===== config.mk =====
export PLATFORM = ihp-sg13g2
export DESIGN_NAME = uart_rx_flat
export DESIGN_NICKNAME = d
export VERILOG_FILES = /design/src/rtl/uart_rx_pkg.sv /design/src/rtl/uart_rx_if.sv /design/src/rtl/uart_rx_fifo.sv /design/src/rtl/uart_rx.sv /design/src/flat_wrapper.sv
export SDC_FILE = /design/constraint.sdc
export NUM_CORES = 1
export LEC_CHECK = 0
export ABC_AREA = 1
export BUFFER_PORTS_ARGS = -buffer_cell sg13g2_buf_2
export CORE_MARGIN = 24
export CORE_UTILIZATION = 52
export CTS_CLUSTER_DIAMETER = 80
export DETAILED_ROUTE_END_ITERATION = 16
export PLACE_DENSITY = 0.82
export SETUP_SLACK_MARGIN = 0.4
export SYNTH_ARGS = -nofsm -noshare
export SYNTH_HDL_FRONTEND = slang
export SYNTH_SLANG_ARGS = --single-unit

===== constraint.sdc =====
create_clock -name clk -period 1.4 [get_ports clk]
set_input_delay 0.07 -clock clk [delete_from_list [all_inputs] [get_ports clk]]
set_output_delay 0.07 -clock clk [all_outputs]
set_load 0.02 [all_outputs]

===== src/rtl/uart_rx_pkg.sv =====
// Shared UART definitions: framer state encodings, data width and the default
// baud divisor that keeps the TX and RX halves in agreement.
package uart_rx_pkg;

  localparam int UART_DATA_BITS        = 8;
  localparam int UART_BAUD_DIV_DEFAULT = 434;

  typedef enum logic [1:0] {
    IDLE  = 2'd0,
    START = 2'd1,
    DATA  = 2'd2,
    STOP  = 2'd3
  } rx_state_e;

endpackage


===== src/rtl/uart_rx_if.sv =====
// CPU-side port of the UART receiver: pop/clear requests in, FIFO head and
// status flags out.
interface uart_rx_if;

  logic        re;
  logic        clr_err;
  logic [31:0] rdata;
  logic        empty;
  logic        full;
  logic        overrun;
  logic        ferr;

  modport master (
    output re, clr_err,
    input  rdata, empty, full, overrun, ferr
  );

  modport slave (
    input  re, clr_err,
    output rdata, empty, full, overrun, ferr
  );

endinterface


===== src/rtl/uart_rx_fifo.sv =====
// Byte-wide first-word-fall-through FIFO; a write while full is accepted only
// when a pop happens on the same clock.
module uart_rx_fifo #(
  parameter int DEPTH = 4
) (
  input  logic       clk,
  input  logic       rst,
  input  logic       we,
  input  logic [7:0] wdata,
  input  logic       re,
  output logic [7:0] rdata,
  output logic       empty,
  output logic       full
);

  localparam int AW = $clog2(DEPTH);

  // One extra pointer bit separates full from empty when the indices match.
  logic [AW:0] wptr;
  logic [AW:0] rptr;
  logic [7:0]  mem [DEPTH];
  logic        do_push;
  logic        do_pop;

  assign empty   = (wptr == rptr);
  assign full    = (wptr == {~rptr[AW], rptr[AW-1:0]});
  assign do_pop  = re && !empty;
  assign do_push = we && (!full || do_pop);

  always_ff @(posedge clk or posedge rst) begin
    if (rst) begin
      wptr <= '0;
      rptr <= '0;
    end else begin
      if (do_push) wptr <= wptr + 1'b1;
      if (do_pop)  rptr <= rptr + 1'b1;
    end
  end

  // NOTE: the storage array is deliberately not reset; the pointers alone
  // decide which entries are valid, so clearing the data would buy nothing.
  always_ff @(posedge clk) begin
    if (do_push) mem[wptr[AW-1:0]] <= wdata;
  end

  assign rdata = empty ? 8'h00 : mem[rptr[AW-1:0]];

endmodule


===== src/rtl/uart_rx.sv =====
// UART receiver: synchronises rx, deframes 8N1 bytes, queues them in a FIFO and
// keeps sticky overrun/framing-error flags for the CPU.
module uart_rx
  import uart_rx_pkg::*;
#(
  parameter int UART_BAUD_DIV = UART_BAUD_DIV_DEFAULT,
  parameter int FIFO_DEPTH    = 4
) (
  input  logic     clk,
  input  logic     rst,
  input  logic     rx,
  uart_rx_if.slave bus
);

  localparam int                CW          = $clog2(UART_BAUD_DIV);
  localparam logic [CW-1:0]     BIT_RELOAD  = CW'(UART_BAUD_DIV - 1);
  localparam logic [CW-1:0]     HALF_RELOAD = CW'(UART_BAUD_DIV / 2 - 1);
  localparam logic [2:0]        LAST_BIT    = 3'(UART_DATA_BITS - 1);

  logic                      rx_m;
  logic                      rx_s;
  rx_state_e                 state;
  logic [CW-1:0]             cnt;
  logic [2:0]                bitidx;
  logic [UART_DATA_BITS-1:0] shreg;
  logic                      stop_sample;
  logic                      push_req;
  logic                      frame_err;
  logic                      drop;
  logic                      overrun_q;
  logic                      ferr_q;
  logic [7:0]                fifo_rdata;

  // NOTE: non-blocking assignments make each flop capture the pre-edge value
  // of its neighbour; blocking ones would collapse the chain into one stage.
  always_ff @(posedge clk or posedge rst) begin
    if (rst) begin
      rx_m <= 1'b1;
      rx_s <= 1'b1;
    end else begin
      rx_m <= rx;
      rx_s <= rx_m;
    end
  end

  always_ff @(posedge clk or posedge rst) begin
    if (rst) begin
      state  <= IDLE;
      cnt    <= '0;
      bitidx <= '0;
      shreg  <= '0;
    end else begin
      case (state)
        IDLE: begin
          if (!rx_s) begin
            state <= START;
            cnt   <= HALF_RELOAD;
          end
        end
        START: begin
          if (cnt == '0) begin
            // A start bit that is high again at mid-bit was a glitch.
            if (!rx_s) begin
              state  <= DATA;
              cnt    <= BIT_RELOAD;
              bitidx <= '0;
            end else begin
              state <= IDLE;
            end
          end else begin
            cnt <= cnt - 1'b1;
          end
        end
        DATA: begin
          if (cnt == '0) begin
            shreg[bitidx] <= rx_s;
            cnt           <= BIT_RELOAD;
            if (bitidx == LAST_BIT) state  <= STOP;
            else                    bitidx <= bitidx + 1'b1;
          end else begin
            cnt <= cnt - 1'b1;
          end
        end
        STOP: begin
          // Leaving at mid-stop-bit lets a back-to-back start edge be caught.
          if (cnt == '0) state <= IDLE;
          else           cnt   <= cnt - 1'b1;
        end
        default: state <= IDLE;
      endcase
    end
  end

  assign stop_sample = (state == STOP) && (cnt == '0);
  assign push_req    = stop_sample && rx_s;
  assign frame_err   = stop_sample && !rx_s;
  assign drop        = push_req && bus.full && !bus.re;

  // A coincident error event wins over clr_err.
  always_ff @(posedge clk or posedge rst) begin
    if (rst) begin
      overrun_q <= 1'b0;
      ferr_q    <= 1'b0;
    end else begin
      if (drop)             overrun_q <= 1'b1;
      else if (bus.clr_err) overrun_q <= 1'b0;
      if (frame_err)        ferr_q    <= 1'b1;
      else if (bus.clr_err) ferr_q    <= 1'b0;
    end
  end

  uart_rx_fifo #(
    .DEPTH (FIFO_DEPTH)
  ) u_fifo (
    .clk   (clk),
    .rst   (rst),
    .we    (push_req),
    .wdata (shreg),
    .re    (bus.re),
    .rdata (fifo_rdata),
    .empty (bus.empty),
    .full  (bus.full)
  );

  assign bus.rdata   = {24'b0, fifo_rdata};
  assign bus.overrun = overrun_q;
  assign bus.ferr    = ferr_q;

endmodule

===== src/flat_wrapper.sv =====
// flat-port wrapper written by rule: the top's interface ports become plain ports
module uart_rx_flat import uart_rx_pkg::*;
#(
  parameter int UART_BAUD_DIV = UART_BAUD_DIV_DEFAULT,
  parameter int FIFO_DEPTH    = 4
)
  (clk, rst, rx, bus_re, bus_clr_err, bus_rdata, bus_empty, bus_full, bus_overrun, bus_ferr);
  uart_rx_if bus_i ();
  input  logic clk;
  input  logic rst;
  input  logic rx;
  input wire logic [$bits(bus_i.re)-1:0] bus_re;
  input wire logic [$bits(bus_i.clr_err)-1:0] bus_clr_err;
  output wire logic [$bits(bus_i.rdata)-1:0] bus_rdata;
  output wire logic [$bits(bus_i.empty)-1:0] bus_empty;
  output wire logic [$bits(bus_i.full)-1:0] bus_full;
  output wire logic [$bits(bus_i.overrun)-1:0] bus_overrun;
  output wire logic [$bits(bus_i.ferr)-1:0] bus_ferr;
  assign bus_i.re = bus_re;
  assign bus_i.clr_err = bus_clr_err;
  assign bus_rdata = bus_i.rdata;
  assign bus_empty = bus_i.empty;
  assign bus_full = bus_i.full;
  assign bus_overrun = bus_i.overrun;
  assign bus_ferr = bus_i.ferr;
  uart_rx #(.UART_BAUD_DIV(UART_BAUD_DIV), .FIFO_DEPTH(FIFO_DEPTH)) u_core (.clk(clk), .rst(rst), .rx(rx), .bus(bus_i));
endmodule

# Yosys cells after proc, flatten, opt, wreduce, memory -nomap -nowiden

Memories as Yosys holds them, arrays and structs flattened.
Index checks and enable logic that the tools add are counted.
Widths: inputs -> output; s select.

Bits in registers: 32
Bits in writable memories: 32
Bits of input ports: 5
Output and inout port bits: 36
Logic and storage cells: 82
Memories: 1

Memories:

| memory            | words | width | rd ports | clocked after Yosys merged registers in | wr ports | line               | text |
|---|---|---|---|---|---|---|---|
| u_core.u_fifo.mem | 4     | 8     | 1        | 0                                       | 1        | uart_rx_fifo.sv:21 | `logic [7:0] mem [DEPTH];` |

$add $sub $neg: 4
Order comparisons: 2
Equality and inequality tests: 15
Muxes and demuxes: 27
Bitwise operators: 1
Reduce and logical (&&, ||, !) cells: 22

Operators by type and width:

| kind                | count |
|---|---|
| $mux 9              | 5 |
| $pmux 9 s4          | 1 |
| $mux 2              | 6 |
| $mux 3              | 4 |
| $reduce_and 5->1    | 2 |
| $add 3x1->3 const B | 3 |
| $logic_not 9->1     | 1 |
| $sub 9x1->9 const B | 1 |
| $bwmux 8            | 1 |
| $logic_and 1x1->1   | 8 |
| $mux 8              | 1 |
| $ne 2x1->1 const B  | 4 |
| $ne 2x2->1 const B  | 4 |
| $pmux 2 s4          | 1 |
| $eq 3x3->1          | 2 |
| $mux 1              | 6 |
| $pmux 3 s2          | 1 |
| $reduce_bool 2->1   | 3 |
| $eq 2x2->1 const B  | 2 |
| $logic_not 1->1     | 4 |
| $lt 3x4->1 const B  | 1 |
| $demux 1 s3         | 1 |
| $eq 3x3->1 const B  | 1 |
| $ge 3x1->1 const B  | 1 |
| other kinds (7)     | 7 |

# Longest topological paths before layout

Gate-level depths: netlist of run 1.

Depth in word-level cells: 7
Depth in mapped cells: 10
Depth with buffers taken out: 9

# Modules after synthesis

Synthesis of run 1 repeated with hierarchy kept, for this count alone.

Cell total of the unflattened synthesis: 427
Area, all modules: 6448.4 sq um

Modules (own cells, without submodules):

| module       | instances | cells each | area each (sq um) | seq. area each (sq um) |
|---|---|---|---|---|
| uart_rx_fifo | 1         | 231        | 3813.9            | 1861.6 |
| uart_rx      | 1         | 196        | 2634.5            | 1273.7 |

# Worst setup path after synthesis of run 1

Ideal clock, no wire load.

Path kind: reg-to-reg
Start point: register u_core.cnt[0]
End point: memory u_core.u_fifo.mem[1][7]
Arrival: 1307 ps
Required time: 1282 ps
Slack: -26 ps
Cell stages (with the launch flop): 9
Buffers on the path: 1
Path through: dfrbpq_1 nor2_2 nand4_1 nor3_2 nand4_1 nor3_2 buf_8 nand3_1 nand2_1

Longest elaborated chain between the ends: 6

RTL lines:

| item                         | line               | text |
|---|---|---|
| start, declared              | uart_rx.sv:23      | `logic [CW-1:0] cnt;` |
| start signal, assigned       | uart_rx.sv:71      | `cnt <= cnt - 1'b1;` |
| start signal, assigned       | uart_rx.sv:81      | `cnt <= cnt - 1'b1;` |
| start signal, assigned       | uart_rx.sv:87      | `else cnt <= cnt - 1'b1;` |
| $logic_not 9->1              | uart_rx.sv:94      | `assign stop_sample = (state == STOP) && (cnt == '0);` |
| $logic_and 1x1->1            | uart_rx.sv:94      |  |
| $logic_and 1x1->1            | uart_rx.sv:95      | `assign push_req = stop_sample && rx_s;` |
| $logic_and 1x1->1            | uart_rx_fifo.sv:28 | `assign do_push = we && (!full \|\| do_pop);` |
| $mux 1                       | uart_rx_fifo.sv:43 | `if (do_push) mem[wptr[AW-1:0]] <= wdata;` |
| $mux 1 (implied by the code) | uart_rx_fifo.sv:43 |  |
| end, declared                | uart_rx_fifo.sv:21 |  |

No other way between the ends.

# Worst setup path in the final report of run 1

Start point: register u_core.cnt[0]
End point: register u_core.ferr_q, in the netlist u_core.bus.ferr

Longest elaborated chain between the ends: 4
Elaborated cells on any way between the ends: 5
Classes of those cells: 1 x mux; 4 x reduce/logical

RTL lines:

| item                                        | line           | text |
|---|---|---|
| $logic_not 9->1 *                           | uart_rx.sv:94  |  |
| $logic_and 1x1->1 *                         | uart_rx.sv:94  |  |
| $logic_and 1x1->1 *                         | uart_rx.sv:96  | `assign frame_err = stop_sample && !rx_s;` |
| $mux 1 or $reduce_bool 2->1 (tied branches) | --             |  |
| end signal, assigned                        | uart_rx.sv:103 | `ferr_q <= 1'b0;` |
| end signal, assigned                        | uart_rx.sv:107 | `if (frame_err) ferr_q <= 1'b1;` |
| end signal, assigned                        | uart_rx.sv:108 | `else if (bus.clr_err) ferr_q <= 1'b0;` |
| end, declared                               | uart_rx.sv:31  | `logic ferr_q;` |

Every way passes the cells marked *; elsewhere a longest branch is shown, timed or not.
A chain may end at the register's enable or synchronous reset.

==> results of run 1 <==
-- critical path: stages (launching register included) --
cell	delay, ns
dfrbpq_2	0.19
nor2_2	0.07
nand4_1	0.17
nor3_2	0.12
nand4_1	0.16
buf_1	0.11
buf_1	0.07
buf_1	0.06
buf_1	0.07
buf_1	0.07
buf_2	0.07
buf_1	0.06
buf_1	0.06
o21ai_1	0.08
-- through the flow --
| stage | hold WS (ns) | TNS, ns | cells |
|---|---|---|---|
| after floorplan | 0.121 | -0.180 | 456 |
| after global placement | 0.182 | -0.293 | 470 |
| after detailed placement | 0.187 | -1.95 | 470 |
| after CTS | 0.0235 | 0 | 550 |
| after global routing | 0.0138 | -6.80 | 553 |
| final | 0.0289 | -0.428 | 553 |
-- final cells by class --
| class | instances | area share, % |
|---|---|---|
| Timing Repair Buffer | 102 | 15.4 |
| Clock buffer | 32 | 6.26 |
| Sequential cell | 64 | 39.3 |
| Inverter | 38 | 2.88 |
| Multi-Input combinational cell | 261 | 31.0 |
| Tie cell | 56 | 5.08 |
-- per-layer routing --
| layer | vias up | track usage (%) |
|---|---|---|
| Metal1 | 1571 | - |
| Metal2 | 1445 | 21.9 |
| Metal3 | 183 | 10.3 |
| Metal4 | 0 | 0.114 |
| Metal5 | - | 0 |
-- timing repair --
item                       4_1_cts  5_1_grt
setup endpoints to repair       70       72
hold buffers                     3        0
setup buffers                   45        3
pin swaps                       40       13
hold endpoints to repair         4        0
resized for setup               68       20
-- cells in the mapped netlist (all sizes together) --
library cell	number	share of area, %
nand2	93	11
dfrbpq	64	53
nand3	43	6.6
inv	38	3.5
buf	37	5.4
nor2	31	4.0
o21ai	30	4.6
a21oi	16	2.4
nand2b	12	1.8
xnor2	11	2.7
nor3	10	1.8
a221oi	8	2.0
nor2b	4	0.61
nand4	2	0.37
and2	1	0.15
tiehi	1	0.12
tielo	1	0.12
-- layout by cell type, fill, tap and decap left out --
cell           netlist  layout
inv_1               37      33
nand2_2              0      17
a21oi_1             16       5
buf_4                0       5
nor2b_1              4       1
tiehi                1      32
nor2b_2              0       3
o21ai_1             30      30
nand2b_1            12      12
xnor2_1             11      11
and2_1               1       1
nor2_1              28      19
inv_8                0       1
buf_1               32      65
buf_16               0       5
dfrbpq_1            64      57
dfrbpq_2             0       7
buf_2                2      28
nand4_1              2       2
nand2_1             93      76
dlygate4sd3_1        0       3
buf_8                3      28
inv_2                1       3
nor2_2               3      12
inv_4                0       1
nor3_2               2       8
nor3_1               8       2
a221oi_1             8       8
nand3_1             43      43
a21oi_2              0      11
tielo                1      24
-- power groups by stage --
stage	Combinational [uW]	Sequential [uW]	Clock, uW
2_1_floorplan	897	2880	0
3_5_place_dp	1200	2900	0
3_3_place_gp	1160	2890	0
6_report	1880	2900	1530
4_1_cts	1690	2890	1540
5_1_grt	2010	2920	1630
-- final timing paths --
check | cells after the start | endpoint | slack (ns)
worst min register to register | 0 | u_core.rx_s | 0.20
worst max register to register | 13 | u_core.bus.ferr | -0.08
min in group clk | 0 | u_core.rx_s | 0.20
worst max-delay path | 13 | u_core.bus.ferr | -0.08
max in group asynchronous | 4 | u_core.u_fifo.rptr[2] | 0.93
worst min-delay path | 2 | u_core.bitidx[2] | 0.03
-- registers in the layout, summed over array words and instances (netlist names) --
signal	cells
u_core.bus.overrun	1
u_core.u_fifo.wptr	3
u_core.u_fifo.mem	32
u_core.cnt	9
u_core.state	2
u_core.bitidx	3
u_core.rx_s	1
u_core.bus.ferr	1
u_core.rx_m	1
u_core.shreg	8
u_core.u_fifo.rptr	3
-- cell families (layout without fill, tap and decap cells) --
kind of cell,after synthesis,in the layout
compound gates,54,54
xor+xnor,11,11
buf+inv,75,172
flops,64,64
other cells,2,56
simple gates,196,196
==> results.md, run 1 <==
* Clock buffer depth at 2
* Max-cap violations at 0
* Gr usage total at 7.74%
* Die Height at 155 um
* Initial DRC Count at 328
* Synth Instances at 402
* Int Pwr at 4630 uW
* Startpoint Class: flip-flop
* NetSw at 1680 uW
* Post-synthesis compound-gate area fraction at 8.96%
* RePlAce Congestion at 0.490
* Leakage Power at 0.255 uW
* Combinational share of power at 29.8%
* Post-layout util at 73.6%
* Clk network pwr share at 24.3%
* Initial antenna violation count at 0
* Register area at 3150 um^2
* Cell variety after synth at 22
* Clk sinks at 64
* Origin of the critical flop-to-flop path: u_core.cnt[0]
* Final hold violation count at 0
* Fraction of layout cells with a size suffix above 1 at 23.3%
* # fillers at 414
* DR pass1 iterations at 5
* Max layer used: Metal4
* CP endpoint kind: flip-flop
* Place WS at -0.100 ns
* DR vias/cell at 5.78
* Switching share of total power at 26.6%
* Routed wire length on Metal4 at 1050 um
* Synth Area per Inst at 14.8 um^2
* Well Taps at 0
* Worst Hold Class: in -> async
* CTS clk-pin slew, worst paths at 0.03 ns
* Placed cell area at 6550 um^2
* Metal2 WL at 7540 um
* Minimum clock period at 1.48 ns
* Clk_skew at 0.00381 ns
* # H-tree levels at 4
* Largest net degree at the start of global routing at 17
* DIE WIDTH at 155 um
* Max-fanout violation count at 1
* Largest family of logic cells by synthesized area: simple AND/OR/NAND/NOR gates
* Simple-gate share of the synthesized area at 26.6%
* Cell Pwr Density at 789 nW/um^2
* Cell row count at 27
* CTS tree: built
* Mux cell area share after synthesis at 0%
* Clk root buf: buf_4
* Peak supply drop at 0.0104 V
* Antenna Violating Nets Remaining at 0
* Post-synthesis xor/xnor area fraction at 2.68%
* Worst skew pair latency at 0.33 ns
* First-pass GRT wire length at 20700 um
* Mapped Area at 5950 um^2
* Critical Path Source: u_core.cnt[0]
* WP data arrival at 1.68 ns
* Final Setup Violations at 20
* Pwr Total at 6310 uW
* Vias at 3199
* Least-Margin Pin Slew at 0.334 ns
* Vias in the first global route at 3062
* RSZ-0062 raised after global routing: true
* Starting density of the core at 54.8%
* Fin area at 8000 um^2
* Critical path class: reg -> reg
* Metal3 WL at 4900 um
* CP Max Fanout at 3
* Total grt overflow at 0
* Area delta synth->final at 34.4%
* Sequential-to-total area share from yosys stat at 52.7%
* Slew Limit Fails at 0
* Die area at 24000 um^2
* Multi-input logic area at 2480 um^2
* Synthesis Warnings at 1
* WL final at 13500 um
* Core ar. at 10900 um^2
* Outcome: finished with violations
* Wirelength per Cell at 24.4 um
* Flop and latch count out of synthesis at 64
* Required time of the critical path at 1.60 ns
* Period Utilization, post-route at 106%
* Failing checks: max-fanout violations, negative setup slack
* Crit path setup slack, layout at -0.0814 ns
* Net count, final at 545
* FMAX at 0.675 GHz
* PortBufs at 16
* Hpwl dp at 7900 um
* Worst slew margin relative to its limit at 86.7%
* TritonCTS buffer count at 17
* Diodes inserted at 0
* Sequential power share at 46.0%
* Ports at 41
* DRC at 0
(Power assumes the default switching activity.)
==> inputs of run 2 (changes only) <==
- CORE_UTILIZATION: 52 -> 54
- CTS_BUF_LIST: not set -> sg13g2_buf_8
- PLACE_DENSITY: 0.82 -> 0.85
==> results.md, run 2 (same netlist as run 1, synthesis figures left out) <==
* Most common cell after layout, fill and taps aside: nand2_1 (unchanged)
* Initial DRC Count at 350 (was 328)
* Worst slew margin relative to its limit at 90.4% (was 86.7%)
* Max-fanout violation count at 1 (unchanged)
* CTS clk-pin slew, worst paths at 0.03 ns (about the same)
* Cell Chain, Critical Path: nor2_2 -> nand4_1 -> nor3_2 -> nand4_1 -> buf_1 -> nor2_2 -> nand3_1 -> buf_4 -> nand2_1 -> nand2_1 (was nor2_2 -> nand4_1 -> nor3_2 -> nand4_1 -> buf_1 -> buf_1 -> buf_1 -> buf_1 -> buf_1 -> buf_2 -> buf_1 -> buf_1 -> o21ai_1)
* Net count, final at 538 (was 545)
* Wirelength per Cell at 25.0 um (was 24.4 um)
* Total grt overflow at 0 (unchanged)
* Routed wire length on Metal4 at 1040 um (was 1050 um)
* Well Taps at 0 (unchanged)
* Die Height at 153 um (was 155 um)
* Antenna Violating Nets Remaining at 0 (unchanged)
* WL final at 13600 um (was 13500 um)
* Max incr delay on CP at 0.18 ns (was 0.19 ns)
* Failing checks: max-fanout violations, negative setup slack (unchanged)
* Largest net degree at the start of global routing at 17 (unchanged)
* Vias in the first global route at 3016 (was 3062)
* Clk root buf: buf_8 (was buf_4)
* Slew Limit Fails at 0 (unchanged)
* Die area at 23400 um^2 (was 24000 um^2)
* Max-cap violations at 0 (unchanged)
* CP Buf/Inv Count at 2 (was 8)
* Most frequent cells in the layout: 77 x nand2_1, 58 x dfrbpq_1, 47 x inv_1, 43 x nand3_1, 40 x buf_1 (was 76 x nand2_1, 65 x buf_1, 57 x dfrbpq_1, 43 x nand3_1, 33 x inv_1)
* Fraction of layout cells with a size suffix above 1 at 24.4% (was 23.3%)
* CP Max Fanout at 8 (was 3)
* Clock buffer depth at 2 (unchanged)
* Least-Margin Pin Slew at 0.241 ns (was 0.334 ns)
* Ports at 41 (unchanged)
* Outcome: finished with violations (unchanged)
* Int Pwr at 4620 uW (was 4630 uW)
* Max FFs per register at 32 (unchanged)
* Fin Hold WS at 0.126 ns (was 0.0289 ns)
* Combinational share of power at 30.9% (was 29.8%)
* Final hold violation count at 0 (unchanged)
* Starting density of the core at 55.8% (was 54.8%)
* Period Utilization, post-route at 103% (was 106%)
* Metal2 WL at 7890 um (was 7540 um)
* Critical path class: reg -> reg (unchanged)
* Leakage Power at 0.236 uW (was 0.255 uW)
* Cell row count at 27 (unchanged)
* Slowest stage cell, crit path: dfrbpq_2 (unchanged)
* CP endpoint kind: flip-flop (unchanged)
* DRC at 0 (unchanged)
* Required time of the critical path at 1.50 ns (was 1.60 ns)
* Initial antenna violation count at 0 (unchanged)
* Hpwl dp at 8070 um (was 7900 um)
* Final Setup Violations at 19 (was 20)
* Area delta synth->final at 34.8% (was 34.4%)
* Vias at 3206 (was 3199)
* Max layer used: Metal5 (was Metal4)
* Core ar. at 10700 um^2 (was 10900 um^2)
* Sequential power share at 45.7% (was 46.0%)
* RePlAce Congestion at 0.482 (was 0.490)
* Startpoint Class: flip-flop (unchanged)
* Minimum clock period at 1.44 ns (was 1.48 ns)
* CTS tree: built (unchanged)
* WP data arrival at 1.54 ns (was 1.68 ns)
* # fillers at 422 (was 414)
* CP top delay family: simple AND/OR/NAND/NOR gates (was buffers and inverters)
* # H-tree levels at 4 (unchanged)
* DR pass1 iterations at 5 (unchanged)
* Cell Pwr Density at 791 nW/um^2 (was 789 nW/um^2)
* Switching share of total power at 27.2% (was 26.6%)
* Diodes inserted at 0 (unchanged)
* First-pass GRT wire length at 20300 um (was 20700 um)
* NetSw at 1730 uW (was 1680 uW)
* Peak supply drop at 0.00745 V (was 0.0104 V)
* Post-Route Setup TNS at -0.331 ns (was -0.428 ns)
* DIE WIDTH at 153 um (was 155 um)
* Metal3 WL at 4680 um (was 4900 um)
* TritonCTS buffer count at 17 (unchanged)
* Worst Hold Class: in -> reg (was in -> async)
* Clk sinks at 64 (unchanged)
* Worst skew pair latency at 0.23 ns (was 0.33 ns)
* FMAX at 0.695 GHz (was 0.675 GHz)
* Clk_skew at 0.00485 ns (was 0.00381 ns)
* RSZ-0062 raised after global routing: true (unchanged)
* DR vias/cell at 5.87 (was 5.78)
* PortBufs at 16 (unchanged)
* Clk network pwr share at 23.5% (was 24.3%)
* Crit path setup slack, layout at -0.0388 ns (was -0.0814 ns)
* Gr usage total at 7.69% (was 7.74%)
-- run 2: cell types whose count changed in the layout (fill, tap and decap cells not counted), sizes merged --
cell | previous run | this run
buf | 131 | 110
inv | 38 | 53
dlygate4sd3 | 3 | 2
-- run 2: power by group through the flow --
stage                     clock network, uW  registers, uW  logic, uW
after floorplan                           0           2880        897
after global placement                    0           2890       1140
after detailed placement                  0           2900       1190
after CTS                              1490           2890       1610
after global routing                   1590           2910       2100
final                                  1490           2900       1960
-- run 2: what timing repair did --
item                                    4_1_cts  5_1_grt
endpoints found under the hold margin         1        1
hold buffers                                  1        1
endpoints found under the setup margin       69       71
resized for setup                            63       34
pin swaps                                    28       23
setup buffers                                27       14
-- run 2: area by class of cell --
| cell class | instances | area, um^2 | share of cell area, % |
|---|---|---|---|
| Multi-Input combinational cell | 261 | 2490 | 31.0 |
| Clock inverter | 15 | 81.6 | 1.02 |
| Timing Repair Buffer | 95 | 1260 | 15.8 |
| Inverter | 38 | 240 | 2.98 |
| Clock buffer | 17 | 401 | 5.00 |
| Tie cell | 56 | 406 | 5.06 |
| Sequential cell | 64 | 3150 | 39.2 |
-- run 2: worst reg2reg max path: stages, from the launching register on --
cell and delay, ns:
dfrbpq_2 0.18, nor2_2 0.07, nand4_1 0.16, nor3_2 0.12, nand4_1 0.16, buf_1 0.12, nor2_2 0.11, nand3_1 0.13
buf_4 0.13, nand2_1 0.06, nand2_1 0.07
-- run 2: per-layer routing --
metal | GRT usage (%) | up-vias
Metal1 | - | 1551
Metal5 | 0 | -
Metal3 | 9.89 | 186
Metal2 | 22.1 | 1467
Metal4 | 0.289 | 2
-- run 2: stage by stage --
stage          total power, uW  worst slack [ns]  instances  instance area, um^2  util (%)
2_1_floorplan             3780          -0.00836        456                 6460         -
3_3_place_gp              4030          -0.00274        471                 6590      61.7
3_5_place_dp              4090           -0.0963        471                 6590      61.7
4_1_cts                   5990            0.0281        531                 7670      71.8
5_1_grt                   6610            -0.149        546                 8030      75.1
6_report                  6350           -0.0388        546                 8030      75.1
-- run 2: path summary, 6_finish.rpt --
path / startpoint / end / slack, ns / cells past startpoint
min in group asynchronous: rst / u_core.rx_m / 0.18 / 2
worst max register to register: u_core.cnt[0] / u_core.u_fifo.mem[3][6] / -0.04 / 10
worst min register to register: u_core.rx_m / u_core.rx_s / 0.20 / 0
worst min-delay path: bus_re / u_core.u_fifo.rptr[0] / 0.13 / 4
max in group asynchronous: rst / u_core.u_fifo.wptr[1] / 0.93 / 3
worst max-delay path: u_core.cnt[0] / u_core.u_fifo.mem[3][6] / -0.04 / 10
==> inputs of run 3 (changes only) <==
- CORE_UTILIZATION: 54 -> 50
- PLACE_DENSITY: 0.85 -> 0.8
==> results.md, run 3 (same netlist as run 1, synthesis figures left out) <==
* # H-tree levels at 4 (unchanged)
* Initial antenna violation count at 0 (unchanged)
* Minimum clock period at 1.42 ns (was 1.44 ns)
* Gr usage total at 6.89% (was 7.69%)
* DR vias/cell at 5.64 (was 5.87)
* Vias in the first global route at 2968 (was 3016)
* Slew Limit Fails at 0 (unchanged)
* Slowest stage cell, crit path: dfrbpq_1 (was dfrbpq_2)
* Total grt overflow at 0 (unchanged)
* Place WS at 0.0142 ns (was -0.0963 ns)
* Required time of the critical path at 1.50 ns (about the same)
* Diodes inserted at 0 (unchanged)
* Cell Chain, Critical Path: inv_1 -> nand4_1 -> nor3_2 -> nand4_1 -> buf_2 -> nor3_2 -> buf_8 -> buf_2 -> nand3_1 -> nand2_1 (was nor2_2 -> nand4_1 -> nor3_2 -> nand4_1 -> buf_1 -> nor2_2 -> nand3_1 -> buf_4 -> nand2_1 -> nand2_1)
* Fin area at 8020 um^2 (was 8030 um^2)
* Max-cap violations at 0 (unchanged)
* DR pass1 iterations at 4 (was 5)
* Worst skew pair latency at 0.23 ns (about the same)
* FMAX at 0.702 GHz (was 0.695 GHz)
* Peak supply drop at 0.00815 V (was 0.00745 V)
* Final Setup Violations at 5 (was 19)
* Final hold violation count at 0 (unchanged)
* Worst Hold Class: in -> reg (unchanged)
* PortBufs at 16 (unchanged)
* TritonCTS buffer count at 17 (unchanged)
* Placed cell area at 6560 um^2 (was 6590 um^2)
* Core ar. at 11500 um^2 (was 10700 um^2)
* Hpwl dp at 8270 um (was 8070 um)
* CP endpoint kind: flip-flop (unchanged)
* Worst slew margin relative to its limit at 91.5% (was 90.4%)
* Outcome: finished with violations (unchanged)
* Well Taps at 0 (unchanged)
* Fin Hold WS at 0.108 ns (was 0.126 ns)
* Die Height at 157 um (was 153 um)
* CP Max Fanout at 7 (was 8)
* Routed wire length on Metal4 at 798 um (was 1040 um)
* Ports at 41 (unchanged)
* Max-fanout violation count at 1 (unchanged)
* Area delta synth->final at 34.6% (was 34.8%)
* Max incr delay on CP at 0.18 ns (about the same)
* RePlAce Congestion at 0.492 (was 0.482)
* Clk sinks at 64 (unchanged)
* Cell Pwr Density at 773 nW/um^2 (was 791 nW/um^2)
* Vias at 3046 (was 3206)
* CTS clk-pin slew, worst paths at 0.03 ns (about the same)
* CP Buf/Inv Count at 4 (was 2)
* Cells after DPL at 472 (was 471)
* Crit path setup slack, layout at -0.0237 ns (was -0.0388 ns)
* RSZ-0062 raised after global routing: true (unchanged)
* Antenna Violating Nets Remaining at 0 (unchanged)
* Post-Route Setup TNS at -0.0608 ns (was -0.331 ns)
* Least-Margin Pin Slew at 0.214 ns (was 0.241 ns)
* Largest net degree at the start of global routing at 17 (unchanged)
* Startpoint Class: flip-flop (unchanged)
* DIE WIDTH at 157 um (was 153 um)
* DRC at 0 (unchanged)
* Metal3 WL at 4790 um (was 4680 um)
* Die area at 24700 um^2 (was 23400 um^2)
* Metal2 WL at 6910 um (was 7890 um)
* Leakage Power at 0.288 uW (was 0.236 uW)
* Wirelength per Cell at 23.1 um (was 25.0 um)
* CP top delay family: simple AND/OR/NAND/NOR gates (unchanged)
* Most frequent cells in the layout: 58 x nand2_1, 56 x dfrbpq_1, 48 x inv_1, 43 x nand3_1, 43 x buf_1 (was 77 x nand2_1, 58 x dfrbpq_1, 47 x inv_1, 43 x nand3_1, 40 x buf_1)
* Failing checks: max-fanout violations, negative setup slack (unchanged)
* WL final at 12500 um (was 13600 um)
* Fraction of layout cells with a size suffix above 1 at 27.4% (was 24.4%)
* Most common cell after layout, fill and taps aside: nand2_1 (unchanged)
* WP data arrival at 1.53 ns (was 1.54 ns)
* Cell row count at 28 (was 27)
* Critical path class: reg -> reg (unchanged)
* Max layer used: Metal4 (was Metal5)
* Max FFs per register at 32 (unchanged)
* CTS tree: built (unchanged)
* Clk_skew at 0.00473 ns (was 0.00485 ns)
* Starting density of the core at 51.6% (was 55.8%)
* Net count, final at 532 (was 538)
* Cell Count, Final, Fillers Out at 540 (was 546)
* Initial DRC Count at 202 (was 350)
* First-pass GRT wire length at 19000 um (was 20300 um)
* Period Utilization, post-route at 102% (was 103%)
* Clock buffer depth at 2 (unchanged)
* Clk root buf: buf_8 (unchanged)
## run 3: path summary, 6_finish.rpt
| check | startpoint | end | cells after the start | slack [ns] |
|---|---|---|---|---|
| setup / recovery | u_core.cnt[3] | u_core.u_fifo.mem[2][7] | 10 | -0.02 |
| hold / removal | bus_re | u_core.u_fifo.rptr[1] | 4 | 0.11 |
| setup reg to reg | u_core.cnt[3] | u_core.u_fifo.mem[2][7] | 10 | -0.02 |
| hold reg to reg | u_core.rx_m | u_core.rx_s | 0 | 0.20 |
| max in group asynchronous | rst | u_core.shreg[2] | 3 | 0.93 |
| min in group asynchronous | rst | u_core.rx_m | 2 | 0.19 |
## run 3: area by class of cell
type                       count  area, um^2
fill                         492        3510
sequential                    64        3150
multi-input combinational    261        2570
timing repair buffer          89        1180
tie                           56         406
clock buffer                  17         401
inverter                      38         230
clock inverter                15        81.6
## run 3: tightest hold or removal path, cell delays in order
cell and delay, ns:
buf_2 0.07, nand2b_2 0.05, nor2b_2 0.05, xnor2_1 0.06
## run 3: metrics by stage
stage                     power (uW)  utilization (%)
after floorplan                 3780                -
final                           6200             69.5
after global placement          4040             56.9
after detailed placement        4090             56.9
after CTS                       5920             66.0
after global routing            6500             69.5
## run 3: layer usage
metal   vias up  global-route usage, %
Metal2     1371                   18.6
Metal3      131                   9.91
Metal1     1544                      -
Metal4        0                 0.0747
Metal5        -                      0
## run 3: power by group
part           switching (uW)  internal [uW]
registers                 119           2790
clock network             542            914
logic                     965            870
total                    1630           4570
## run 3: repair_timing
action                                  4_1_cts  5_1_grt
endpoints found under the setup margin       69       71
endpoints found under the hold margin         2        0
pin swaps                                    23       20
hold buffers                                  2        0
gates resized for setup                      54       62
setup buffers                                28        6
